<file path="config.mk">
export PLATFORM = ihp-sg13g2
export DESIGN_NAME = icache_refill_ctrl
export DESIGN_NICKNAME = d
export VERILOG_FILES = /design/src/rtl/icache_pkg.sv /design/src/rtl/icache_line_buf.sv /design/src/rtl/icache_refill_ctrl.sv
export SDC_FILE = /design/constraint.sdc
export NUM_CORES = 1
export LEC_CHECK = 0
export BUFFER_PORTS_ARGS = -buffer_cell sg13g2_buf_2
export CAP_MARGIN = 20
export CORE_ASPECT_RATIO = 1.1
export CORE_UTILIZATION = 40
export DETAILED_ROUTE_END_ITERATION = 16
export HOLD_SLACK_MARGIN = 0.1
export PLACE_DENSITY_LB_ADDON = 0.2
export SLEW_MARGIN = 20
export SYNTH_ARGS = -nofsm -noshare
export SYNTH_HDL_FRONTEND = slang
export SYNTH_SLANG_ARGS = --single-unit
</file>
<file path="constraint.sdc">
create_clock -name clk -period 2.2 [get_ports clk]
set_clock_uncertainty 0.1 [all_clocks]
set_input_delay 0.44 -clock clk [delete_from_list [all_inputs] [get_ports clk]]
set_output_delay 0.44 -clock clk [all_outputs]
set_load 0.01 [all_outputs]
</file>
<file path="src/rtl/icache_pkg.sv">
// Shared geometry, AHB encodings and refill FSM state type for the
// instruction-cache refill controller.
package icache_pkg;

  localparam int CACHE_LINE = 128;
  localparam int CACHE_SIZE = 8192;
  localparam int INDEX_W    = $clog2(CACHE_SIZE * 8 / CACHE_LINE);
  localparam int OFS_W      = 2;
  localparam int TAG_W      = 32 - INDEX_W - OFS_W;

  localparam logic [1:0] HTRANS_IDLE   = 2'b00;
  localparam logic [1:0] HTRANS_NONSEQ = 2'b10;
  localparam logic [1:0] HTRANS_SEQ    = 2'b11;

  localparam logic [2:0] HBURST_SINGLE = 3'b000;
  localparam logic [2:0] HBURST_WRAP4  = 3'b010;

  localparam logic [2:0] HSIZE_BYTE = 3'b000;
  localparam logic [2:0] HSIZE_WORD = 3'b010;

  typedef enum logic [2:0] {
    ST_IDLE,
    ST_ADDR,
    ST_BEAT,
    ST_FILL,
    ST_ERR
  } refill_state_t;

endpackage

</file>
<file path="src/rtl/icache_line_buf.sv">
// Four-word line assembly buffer: one 32-bit word written per cycle into a
// 2-bit slot, whole line visible on the output.
module icache_line_buf
  import icache_pkg::*;
(
  input  logic                  clk,
  input  logic                  rst,
  input  logic                  i_we,
  input  logic [1:0]            i_slot,
  input  logic [31:0]           i_wdata,
  output logic [CACHE_LINE-1:0] o_line
);

  logic [31:0] r_word [4];

  always_ff @(posedge clk) begin
    if (rst) begin
      for (int i = 0; i < 4; i++) r_word[i] <= '0;
    end else if (i_we) begin
      r_word[i_slot] <= i_wdata;
    end
  end

  assign o_line = {r_word[3], r_word[2], r_word[1], r_word[0]};

endmodule

</file>
<file path="src/rtl/icache_refill_ctrl.sv">
// Instruction-cache refill controller: fetches one line as an AHB WRAP4 read
// burst, critical word first, and writes the assembled line to the array.
//
// state | meaning
// IDLE  | ready for a miss request
// ADDR  | beat 0 address phase (NONSEQ)
// BEAT  | pipelined address/data phases for the rest of the burst
// FILL  | one-cycle line write to the array
// ERR   | bus error seen, one-cycle error pulse
module icache_refill_ctrl
  import icache_pkg::*;
(
  input  logic                  clk,
  input  logic                  rst,
  input  logic                  miss_valid,
  input  logic [31:0]           miss_addr,
  output logic                  miss_ready,
  output logic [31:0]           haddr,
  output logic [1:0]            htrans,
  output logic [2:0]            hburst,
  output logic [2:0]            hsize,
  output logic                  hwrite,
  input  logic                  hready,
  input  logic                  hresp,
  input  logic [31:0]           hrdata,
  output logic                  crit_valid,
  output logic [31:0]           crit_data,
  output logic                  line_we,
  output logic [INDEX_W-1:0]    line_index,
  output logic [TAG_W-1:0]      line_tag,
  output logic [CACHE_LINE-1:0] line_data,
  output logic                  refill_err
);

  refill_state_t r_state, w_next;
  logic [31:0]   r_addr;
  logic [2:0]    r_addr_cnt;
  logic [1:0]    r_data_cnt;
  logic          r_crit_valid;
  logic [31:0]   r_crit_data;

  logic          w_data_acc;
  logic [1:0]    w_aslot;
  logic [1:0]    w_wslot;

  // In BEAT exactly one data phase is always outstanding.
  assign w_data_acc = (r_state == ST_BEAT) && hready && !hresp;
  assign w_aslot    = r_addr[1:0] + r_addr_cnt[1:0];
  assign w_wslot    = r_addr[1:0] + r_data_cnt;

  always_ff @(posedge clk) begin
    if (rst) begin
      r_state      <= ST_IDLE;
      r_addr       <= '0;
      r_addr_cnt   <= '0;
      r_data_cnt   <= '0;
      r_crit_valid <= 1'b0;
      r_crit_data  <= '0;
    end else begin
      r_state      <= w_next;
      r_crit_valid <= w_data_acc && (r_data_cnt == 2'd0);
      if (w_data_acc && (r_data_cnt == 2'd0)) r_crit_data <= hrdata;
      if (r_state == ST_IDLE && miss_valid) begin
        r_addr     <= miss_addr;
        r_addr_cnt <= '0;
        r_data_cnt <= '0;
      end
      if (r_state == ST_ADDR && hready) r_addr_cnt <= 3'd1;
      if (w_data_acc) begin
        r_data_cnt <= r_data_cnt + 2'd1;
        if (r_addr_cnt < 3'd4) r_addr_cnt <= r_addr_cnt + 3'd1;
      end
    end
  end

  always_comb begin
    w_next     = r_state;
    miss_ready = 1'b0;
    haddr      = '0;
    htrans     = HTRANS_IDLE;
    hburst     = HBURST_SINGLE;
    hsize      = HSIZE_BYTE;
    line_we    = 1'b0;
    refill_err = 1'b0;
    case (r_state)
      ST_IDLE: begin
        miss_ready = 1'b1;
        if (miss_valid) w_next = ST_ADDR;
      end
      ST_ADDR: begin
        htrans = HTRANS_NONSEQ;
        haddr  = {r_addr[29:2], w_aslot, 2'b00};
        hburst = HBURST_WRAP4;
        hsize  = HSIZE_WORD;
        if (hready) w_next = ST_BEAT;
      end
      ST_BEAT: begin
        htrans = (r_addr_cnt < 3'd4) ? HTRANS_SEQ : HTRANS_IDLE;
        haddr  = {r_addr[29:2], w_aslot, 2'b00};
        hburst = HBURST_WRAP4;
        hsize  = HSIZE_WORD;
        if (hresp)                                   w_next = ST_ERR;
        else if (hready && (r_data_cnt == 2'd3))     w_next = ST_FILL;
      end
      ST_FILL: begin
        line_we = 1'b1;
        w_next  = ST_IDLE;
      end
      ST_ERR: begin
        refill_err = 1'b1;
        w_next     = ST_IDLE;
      end
      default: w_next = ST_IDLE;
    endcase
  end

  icache_line_buf u_line_buf (
    .clk     (clk),
    .rst     (rst),
    .i_we    (w_data_acc),
    .i_slot  (w_wslot),
    .i_wdata (hrdata),
    .o_line  (line_data)
  );

  assign hwrite     = 1'b0;
  assign crit_valid = r_crit_valid;
  assign crit_data  = r_crit_data;
  assign line_index = r_addr[OFS_W +: INDEX_W];
  assign line_tag   = r_addr[31 -: TAG_W];

endmodule

</file>
Yosys cells after proc, flatten, opt, wreduce, memory -nomap -nowiden --
Memories as Yosys holds them, arrays and structs flattened. Index checks and enable logic that the tools add are counted.
Storage, ports and cells: RAM bits 128, bits in latches 0, bits in read-only memories 0, input port bits 69, register bits after elaboration 73, memories kept 1, output and inout bits 235, logic and storage cells 59
Cells by class: multiplexer cells 26, multipliers 0, shifts and indexed selects 0, reduce and logical (&&, ||, !) cells 13, $add $sub $neg 4, order comparisons 1, div/mod/pow operators 0, bitwise operators 0, equal/unequal tests 8
Memory list:
- u_line_buf.r_word | depth 4, bits a word 32, rd ports 4, clocked after Yosys merged registers in 0, wr ports 4, RTL line icache_line_buf.sv:14 | logic [31:0] r_word [4];
Operators by type and width (count):
- 32-bit two-way mux | 2
- 32-bit OR reduction | 1
- 3-bit two-way mux | 8
- 2-bit two-way mux | 5
- 1-bit two-way mux | 9
- 3-bit one-hot mux with 3 select lines | 1
- 3-bit by 2-bit == test with 1-bit output (second input constant) | 2
- 1-bit logical AND | 6
- 2-bit adder | 2
- 2-bit != test (second input constant) | 2
- 2-bit one-hot mux with 2 select lines | 1
- 3-bit by 1-bit adder with 3-bit output (second input constant) | 1
- 3-bit by 1-bit == test with 1-bit output (second input constant) | 1
- 3-bit == test (second input constant) | 1
- 3-bit zero test | 1
- 3-bit < comparator (second input constant) | 1
- 3-bit by 2-bit != test with 1-bit output (second input constant) | 1
- 3-bit AND reduction | 1
- 2-bit by 1-bit adder with 2-bit output (second input constant) | 1
- 2-bit == test (second input constant) | 1
- 2-bit zero test | 1
- 2-bit nonzero test | 1
- 2-bit OR reduction | 1
- 1-bit zero test | 1

Depth between registers and ports, before layout --
Gate-level depths: netlist of run 1.
depth after elaboration 8, depth in mapped cells 8, depth with buffers taken out 4

By module --
A second synthesis of run 1 with hierarchy kept.
Unflattened totals: cells, all modules 933, area total of the unflattened synthesis 17505.3 um^2
Modules (own cells, without submodules):
- icache_line_buf | area an instance 10318.5 um^2, cells an instance 500, instances 1, sequential area each 6270.6 um^2
- icache_refill_ctrl | area an instance 7186.8 um^2, cells an instance 433, instances 1, sequential area each 3576.2 um^2

Worst setup path before layout of run 1 --
No wires, ideal clock.
path type input-to-reg, start point in hresp, end point mem u_line_buf.r_word[3][10], arrival time 1251 ps, setup time 122 ps, cell stages on the path 5, buffers on the path 1, required time 1978 ps, path slack 727 ps, cell sequence nor2_2 -> nand3_1 -> nor3_2 -> buf_8 -> mux2_1
RTL lines:
- from (decl) | RTL line icache_refill_ctrl.sv:24 | input logic hresp,
- to (decl) | RTL line icache_line_buf.sv:14

Final worst setup path of run 1 --
start point reg r_state[0], end point out haddr[14]
On the way: longest elaborated chain between the ends 3, elaborated cells between the ends (all ways) 4, those cells by class eq/ne (2); mux (1); reduce/logical (1)
RTL lines:
- from (decl) | RTL line icache_refill_ctrl.sv:35 | refill_state_t r_state, w_next;
- from (signal assigned) | RTL line icache_refill_ctrl.sv:60 | r_state <= w_next;
- 3-bit by 2-bit == test with 1-bit output / 3-bit by 1-bit == test with 1-bit output (equally long branches) | RTL line icache_refill_ctrl.sv:85 | case (r_state)
- 2-bit OR reduction (no source line) (*)
- 32-bit two-way mux (*) | RTL line icache_refill_ctrl.sv:85
- to (decl) | RTL line icache_refill_ctrl.sv:18 | output logic [31:0] haddr,
Mark *: on every way between the ends. The rest lies on a longest branch, timed or not.

==> results of run 1 <==
==> cell usage in the layout, fill, tap and decap left out <==
cell      synthesis  layout
nor2b_2           1       1
a21oi_2           0       1
nand2_1         134     134
buf_1            85      88
a22oi_1           2       2
tielo             1       7
buf_4             3       4
o21ai_1           3       3
nand3b_1          2       2
dfrbpq_1        201     201
inv_1             6       7
nor2b_1         166     166
buf_2            11     305
nand3_1           5       5
nor3_2            1       1
a221oi_1          1       1
nor2_1            8       8
buf_16            1      29
mux2_1          130     130
and2_1           33      33
nor4_1            1       1
and3_1            1       1
a21o_1            1       1
nand4_1           1       1
mux2_2            2       2
nand2_2           2       2
nand2b_1          2       2
xor2_1            2       2
buf_8             3       6
tiehi             1     201
xnor2_1           3       3
or2_1             1       1
a21oi_1          71      70
nor2_2            1       1
nor3_1            5       5
and4_1            2       2
==> power groups by stage <==
stage	Combinational [mW]	Clock (mW)	Sequential, mW
after detailed placement	0.454	0	5.11
final	0.457	3.15	5.07
after global placement	0.452	0	5.11
after CTS	0.456	3.19	5.07
after floorplan	0.291	0	5.10
after global routing	0.513	3.33	5.07
==> timing repair <==
item / CTS / global route
resized for setup: 0 / 1
setup endpoints to repair: 0 / 26
setup buffers: 0 / 0
==> routing by layer <==
metal / up-vias / wire [um] / GRT usage [%]
Metal5: - / 0 / 0
Metal3: 35 / 18600 / 15.0
Metal1: 3907 / - / -
Metal2: 3067 / 19000 / 19.4
Metal4: 0 / 149 / 0
==> cells by family after synthesis <==
| kind of cell | after synthesis | share of synthesized area, % |
|---|---|---|
| simple gates | 366 | 18.2 |
| xor+xnor | 5 | 0.425 |
| other cells | 2 | 0.0851 |
| buf+inv | 109 | 5.33 |
| flops | 201 | 57.7 |
| mux | 132 | 14.1 |
| compound gates | 78 | 4.22 |
==> final cells by class <==
class                      instances  area (um^2)
tie                              208         1510
clock buffer                      34         1430
multi-input combinational        581         6300
fill                            2294        18900
clock inverter                     1         5.44
inverter                           6         32.7
sequential                       201         9850
timing repair buffer             398         3490
==> registers in the layout, indices dropped and copies added (netlist names) <==
name	cells
r_state	3
crit_valid	1
r_data_cnt	2
r_addr_cnt	3
r_addr	32
crit_data	32
u_line_buf.r_word	128
==> worst max path at each step <==
stage          slack (ns)                            endpoint  cells after the start
2_1_floorplan        0.73  u_line_buf.r_word[3][10]$_DFFE_PP_                      5
3_3_place_gp         0.36  u_line_buf.r_word[3][20]$_DFFE_PP_                      7
3_5_place_dp         0.33  u_line_buf.r_word[3][19]$_DFFE_PP_                      7
4_1_cts              0.07                           haddr[20]                      7
5_1_grt              0.06                           haddr[20]                      7
6_report             0.22                           haddr[14]                      7
==> tightest hold or removal path, delay by kind of cell, from the launching register on <==
kind             cells  cell delay (ns)
AO/OA/AOI/OAI        1             0.05
flip-flops           1             0.17
AND/OR/NAND/NOR      1             0.03
==> run metrics, run 1 <==
Crit path top cell by count=buf_1; crit path max fanout=8; H-tree depth=2; Synth Register Bits=201; TritonCTS Buffers=31; top-count cell post-synth=dfrbpq_1; top-area cell type share of the netlist area=57.7%; leading register cell type out of synthesis=dfrbpq_1; CP Capture Type=output port; Tightest Pin Transition=0.316 ns; Comb pwr share=5.3%; worst hold slack=0.192 ns; syn avg cell area=19.1 um^2; area grow syn2layout=32.5%; max-fanout violation count=0; initial antenna violation count=0; total routed wirelength=37,700 um; final instance area=0.0226 mm^2; worst hold start=crit_data[16]$_SDFFE_PP0P_; status=finished clean; Worst-Skew Late Latency=0.30 ns; dpl hpwl=30,600 um; Final setup viols=0; Hold Path Depth=2; Die Y=252 um; Setup Crit Path Kind=reg -> out; hold-fix buffer count after cts=0; Ys Warns=1; share of power burned in registers=58.5%; TritonCTS clock tree=built; post-synth top area cell=dfrbpq_1; crit start category=flip-flop; CORE AREA=0.0416 mm^2; DP Worst Slack=0.335 ns; Clock transition at path regs=0.03 ns; number of global-route vias before repair=7,887; reg-to-reg critical path startpoint=r_state[1]$_SDFFE_PP0P_; fin cells=1,429; period utilization=90.2%; all-layer global routing usage=8.48%; total power per unit cell area=383 mW/mm^2; slew margin rel.=87.4%; port bufs=296; Detail Route Antenna Nets=0; tap cells=0; VDD IR-drop max=12.1 mV; post-route setup slack=0.215 ns; CP required=1.66 ns; drt initial violations=254; Die Footprint=0.0584 mm^2; Post-Place Cells=1,394; Reg-to-Reg End=u_line_buf.r_word[3][30]$_DFFE_PP_; synthesized instance count=893; DIE WIDTH=232 um; LEAKAGE=1320 nW; Crit. Startpoint=r_state[0]$_SDFFE_PP0P_; DR vias=7,009; post-layout util=54.4%; RSZ-0062 raised after global routing=no; I/O pin count=304; starting density of the core=41.1%; max-cap violations=0; Pint=7.29 mW; Tightest Hold Check Type=reg -> reg; Clk pwr share=36.3%; share of layout cells above drive strength 1=24.6%; switching pwr=1.38 mW; sequential element share of the synthesized area=57.7%; GRT overflow=0; largest net degree at the start of global routing=9; Sw Ratio=16.0%; Top delay family on crit path=buffers and inverters; Area contributors post-synth=dfrbpq_1, mux2_1, nor2b_1; CP bufs+invs=4; slowest stage delay, CP=0.20 ns; Overall Power=8.67 mW; final setup TNS=0 ns; Yosys cell types=35; Max clock buf depth=3; DR WL/cell=26.4 um; DRC Markers=0; global-route wire length before repair=56,800 um; # nets final=1,496; Placer Congestion=0.612; Final Critical Period=1.98 ns; final hold vios=0; Slew Viols, Final=0; num rows=56; CTS root buf=buf_8; R2R depth=6; TritonCTS sink count=201; antenna cells=0; Area after DPL=0.0212 mm^2; slowest CP cell=dfrbpq_1; DR vias/cell=4.90; WP data arrival=1.44 ns; drt pass-1 iters=6; commonest cells in the netlist=dfrbpq_1, nor2b_1, nand2_1, mux2_1, buf_1; flop-to-flop setup slack=0.55 ns; Post-Syn Area=0.0171 mm^2; Highest Clock Rate=504 MHz; critical path cell sequence=buf_1, inv_1, nand2_1, a21oi_2, buf_1, and2_1, buf_2; Min-Delay Endpoint=crit_data[16]$_SDFFE_PP0P_
(Power assumes the default switching activity.)
==> inputs of run 2 (changes only) <==
--- a/config.mk
+++ b/config.mk
@@ -9,6 +9,7 @@
 export CAP_MARGIN = 20
 export CORE_ASPECT_RATIO = 1.1
 export CORE_UTILIZATION = 40
+export CTS_BUF_LIST = sg13g2_buf_4
 export DETAILED_ROUTE_END_ITERATION = 16
 export HOLD_SLACK_MARGIN = 0.1
 export PLACE_DENSITY_LB_ADDON = 0.2
==> constraint.sdc (replaced) <==
create_clock -name clk -period 2.26 [get_ports clk]
set_clock_uncertainty 0.1 [all_clocks]
set_input_delay 0.452 -clock clk [delete_from_list [all_inputs] [get_ports clk]]
set_output_delay 0.452 -clock clk [all_outputs]
set_load 0.01 [all_outputs]
==> run metrics, run 2 (synthesis results as in run 1) <==
fin cells=1,470; DR vias=7,133; Slew Viols, Final=0; Clk pwr share=24.3%; max-cap violations=0; CP Capture Type=output port; total power per unit cell area=320 mW/mm^2; Setup Crit Path Kind=reg -> out; num rows=56; final instance area=0.0221 mm^2; TritonCTS Buffers=45; Placer Congestion=0.604; TritonCTS clock tree=built; share of power burned in registers=69.2%; DP Worst Slack=0.305 ns; Die Footprint=0.0584 mm^2; initial antenna violation count=0; max FFs per register=128; Pint=5.89 mW; total routed wirelength=38,300 um; starting density of the core=41.1%; Fillers=2,347; H-tree depth=3; Comb pwr share=6.5%; post-layout util=53.3%; DRC Markers=0; DR vias/cell=4.85; all-layer global routing usage=8.55%; Crit. Startpoint=r_state[0]$_SDFFE_PP0P_; max-fanout violation count=0; worst hold start=miss_addr[1]; Final Critical Period=2.08 ns; largest net degree at the start of global routing=9; I/O pin count=304; crit path max fanout=8; TritonCTS sink count=201; DIE WIDTH=232 um; share of layout cells above drive strength 1=25.0%; DR WL/cell=26.1 um; Largest Register=u_line_buf.r_word; Sw Ratio=16.9%; reg-to-reg critical path startpoint=r_state[0]$_SDFFE_PP0P_; LEAKAGE=1330 nW; Die Y=252 um; Tightest Pin Transition=0.370 ns; Max clock buf depth=3; VDD IR-drop max=5.82 mV; drt pass-1 iters=4; status=finished clean; Tightest Hold Check Type=in -> reg; slew margin rel.=85.2%; most frequent cells in the layout=buf_2, dfrbpq_1, tiehi; GRT overflow=0; area grow syn2layout=29.7%; Worst-Skew Late Latency=0.38 ns; antenna cells=0; CORE AREA=0.0416 mm^2; # nets final=1,516; dpl hpwl=30,400 um; Detail Route Antenna Nets=0; Final setup viols=0; switching pwr=1.20 mW; crit start category=flip-flop; global-route wire length before repair=57,100 um; Highest Clock Rate=480 MHz; CTS root buf=buf_4; CP required=1.71 ns; period utilization=92.1%; Area after DPL=0.0211 mm^2; number of global-route vias before repair=7,960; commonest non-fill, non-tap cell in the layout=buf_2; WP data arrival=1.53 ns; port bufs=296; final hold vios=0; Post-Place Cells=1,387; Clock transition at path regs=0.05 ns; drt initial violations=250; post-route setup slack=0.179 ns; tap cells=0
run 2: cell count changes in the layout (fill, tap and decap cells not counted), moves of 5 or more:
| cell | previous run | this run |
|---|---|---|
| buf_16 | 29 | 0 |
| buf_4 | 4 | 50 |
| buf_8 | 6 | 0 |
| dlygate4sd3_1 | 0 | 13 |
| inv_1 | 7 | 21 |
| inv_2 | 0 | 5 |
run 2: repair_timing:
action | 4_1_cts | 5_1_grt
hold endpoints to repair | 0 | 13
setup buffers | 0 | 0
resized for setup | 0 | 1
setup endpoints to repair | 0 | 29
hold buffers | 0 | 13
run 2: final timing paths:
kind	to	slack (ns)	depth (start not counted)
worst max-delay path	haddr[23]	0.18	7
worst min-delay path	r_addr[1]$_SDFFE_PP0P_	0.14	3
worst max register to register	u_line_buf.r_word[3][23]$_DFFE_PP_	0.49	8
worst min register to register	crit_data[7]$_SDFFE_PP0P_	0.20	2
run 2: critical path, stage by stage, from the launching register on:
cell      delay (ns)
dfrbpq_1        0.19
buf_1           0.15
inv_1           0.11
nand2_1         0.11
a21oi_2         0.18
buf_1           0.19
and2_1          0.13
buf_2           0.09
run 2: metal layers:
layer   part of all wire, %  wire length [um]  GRT usage, %
Metal2                   50             19000          19.1
Metal5                    0                 0             0
Metal4                 0.51               197             0
Metal3                   50             19100          15.4
run 2: power by group through the flow:
stage / Sequential, mW / Combinational [mW] / Clock (mW)
finish: 4.91 / 0.461 / 1.72
global route: 4.91 / 0.518 / 1.93
CTS: 4.91 / 0.444 / 1.76
detailed placement: 4.97 / 0.443 / 0
global placement: 4.97 / 0.440 / 0
floorplan: 4.96 / 0.283 / 0
run 2: stage by stage:
stage	TNS [ns]	power [mW]	hold WS [ns]
2_1_floorplan	0	5.25	0.176
3_3_place_gp	0	5.41	0.185
3_5_place_dp	0	5.42	0.191
4_1_cts	0	7.11	0.109
5_1_grt	-0.00174	7.35	0.100
6_report	0	7.09	0.140
run 2: layout make-up:
| type | instances | area (um^2) | share of cell area [%] |
|---|---|---|---|
| clock buffers | 49 | 711 | 3.21 |
| clock inverters | 21 | 129 | 0.582 |
| inverters | 6 | 32.7 | 0.148 |
| multi-input cells | 581 | 6300 | 28.5 |
| flip-flops and latches | 201 | 9850 | 44.5 |
| tie cells | 208 | 1510 | 6.82 |
| repair buffers | 404 | 3610 | 16.3 |
==> inputs of run 3 (changes only) <==
--- a/config.mk
+++ b/config.mk
@@ -8,8 +8,7 @@
 export BUFFER_PORTS_ARGS = -buffer_cell sg13g2_buf_2
 export CAP_MARGIN = 20
 export CORE_ASPECT_RATIO = 1.1
-export CORE_UTILIZATION = 40
-export CTS_BUF_LIST = sg13g2_buf_4
+export CORE_UTILIZATION = 45
 export DETAILED_ROUTE_END_ITERATION = 16
 export HOLD_SLACK_MARGIN = 0.1
 export PLACE_DENSITY_LB_ADDON = 0.2
==> run metrics, run 3 (synthesis results as in run 1) <==
period utilization=89.8%; final instance area=0.0226 mm^2; Area after DPL=0.0211 mm^2; WP data arrival=1.48 ns; starting density of the core=46.0%; port bufs=296; Setup Fix Bufs, Post-CTS=0; antenna cells=0; crit path max fanout=8; num rows=53; final hold vios=0; I/O pin count=304; Largest Register=u_line_buf.r_word; GRT overflow=0; max-cap violations=0; share of power burned in registers=58.4%; Final setup viols=0; DRC Markers=0; max-fanout violation count=0; Final Critical Period=2.03 ns; Sw Ratio=16.1%; global-route wire length before repair=55,900 um; hold-fix buffer count after cts=0; slew margin rel.=86.8%; Placer Congestion=0.610; Pint=7.09 mW; # nets final=1,488; TritonCTS clock tree=built; TritonCTS sink count=201; Comb pwr share=5.3%; Clock transition at path regs=0.03 ns; largest net degree at the start of global routing=9; Die Footprint=0.0528 mm^2; CP required=1.71 ns; Hold Path Depth=2; Die Y=239 um; post-cts sizing count=0; VDD IR-drop max=4.61 mV; Min-Delay Endpoint=crit_data[22]$_SDFFE_PP0P_; fin cells=1,421; final setup TNS=0 ns; Tightest Hold Check Type=reg -> reg; RSZ-0062 raised after global routing=no; Clk pwr share=36.3%; CTS root buf=buf_8; crit start category=flip-flop; WL Metal3=17,700 um; switching pwr=1.36 mW; DR vias=7,047; most frequent cells in the layout=buf_2, dfrbpq_1, tiehi; TritonCTS Buffers=31; total routed wirelength=37,300 um; status=finished clean; dpl hpwl=30,100 um; all-layer global routing usage=9.16%; share of layout cells above drive strength 1=24.5%; flop-to-flop setup slack=0.42 ns; number of global-route vias before repair=7,793; initial antenna violation count=0; worst hold start=crit_data[22]$_SDFFE_PP0P_; DIE WIDTH=221 um; Tightest Pin Transition=0.331 ns; post-layout util=60.8%; LEAKAGE=1050 nW; total power per unit cell area=375 mW/mm^2; R2R depth=6; tap cells=0; CP Capture Type=output port; area grow syn2layout=32.1%; Highest Clock Rate=493 MHz; Worst-Skew Late Latency=0.30 ns; Metal4 wire length=127 um; drt initial violations=282; DR vias/cell=4.96; H-tree depth=2; max FFs per register=128; drt pass-1 iters=4; CORE AREA=0.0371 mm^2; Slew Viols, Final=0; commonest non-fill, non-tap cell in the layout=buf_2; Detail Route Antenna Nets=0; Post-Place Cells=1,386; Setup Crit Path Kind=reg -> out; Max clock buf depth=3; wire length on Metal2=19,400 um; worst hold slack=0.196 ns; Reg-to-Reg End=u_line_buf.r_word[1][15]$_SDFFCE_PN0P_; DR WL/cell=26.2 um; reg-to-reg critical path startpoint=r_state[1]$_SDFFE_PP0P_
==> run 3: cell types whose count changed in the layout (fill, tap and decap cells not counted), moves of 4 or more <==
cell,change
buf_1,-4
buf_16,+29
buf_4,-48
buf_8,+7
dlygate4sd3_1,-13
inv_1,-14
inv_2,-5
==> run 3: area by class of cell <==
class | count | area (um^2)
clock buffers | 34 | 1430
repair buffers | 390 | 3430
multi-input cells | 581 | 6300
tie cells | 208 | 1510
clock inverters | 1 | 5.44
flip-flops and latches | 201 | 9850
inverters | 6 | 32.7
fillers | 1937 | 14600
==> run 3: how the worst max path moves through the flow <==
| stage | from | endpoint | slack [ns] | cells after the start |
|---|---|---|---|---|
| after floorplan | hresp | u_line_buf.r_word[3][10]$_DFFE_PP_ | 0.78 | 5 |
| after global placement | hready | u_line_buf.r_word[1][17]$_SDFFCE_PN0P_ | 0.44 | 6 |
| after detailed placement | hready | u_line_buf.r_word[1][15]$_SDFFCE_PN0P_ | 0.38 | 6 |
| after CTS | r_state[0]$_SDFFE_PP0P_ | haddr[6] | 0.20 | 6 |
| after global routing | r_state[0]$_SDFFE_PP0P_ | haddr[8] | 0.08 | 6 |
| final | r_state[0]$_SDFFE_PP0P_ | haddr[18] | 0.23 | 6 |
==> run 3: power groups by stage <==
stage | combinational, mW | sequential [mW] | clock [mW]
6_report | 0.449 | 4.93 | 3.07
5_1_grt | 0.502 | 4.94 | 3.23
4_1_cts | 0.446 | 4.93 | 3.10
3_5_place_dp | 0.444 | 4.98 | 0
3_3_place_gp | 0.440 | 4.97 | 0
2_1_floorplan | 0.283 | 4.96 | 0
==> run 3: metrics by stage <==
step                worst slack [ns]  total power [mW]
finish                         0.231              8.45
global route                  0.0766              8.67
CTS                            0.200              8.48
detailed placement             0.375              5.42
global placement               0.439              5.41
floorplan                      0.775              5.25
==> run 3: critical path, stage by stage, from the launching register on <==
cell,delay (ns)
dfrbpq_1,0.22
buf_1,0.17
nand2b_1,0.10
a21oi_1,0.27
buf_1,0.22
and2_1,0.12
buf_2,0.08
==> run 3: metal layers <==
| layer | global-route usage, % | vias up | share of wire, % |
|---|---|---|---|
| Metal5 | 0 | - | 0 |
| Metal4 | 0 | 0 | 0.34 |
| Metal3 | 15.7 | 24 | 48 |
| Metal2 | 21.4 | 3141 | 52 |
| Metal1 | - | 3882 | - |
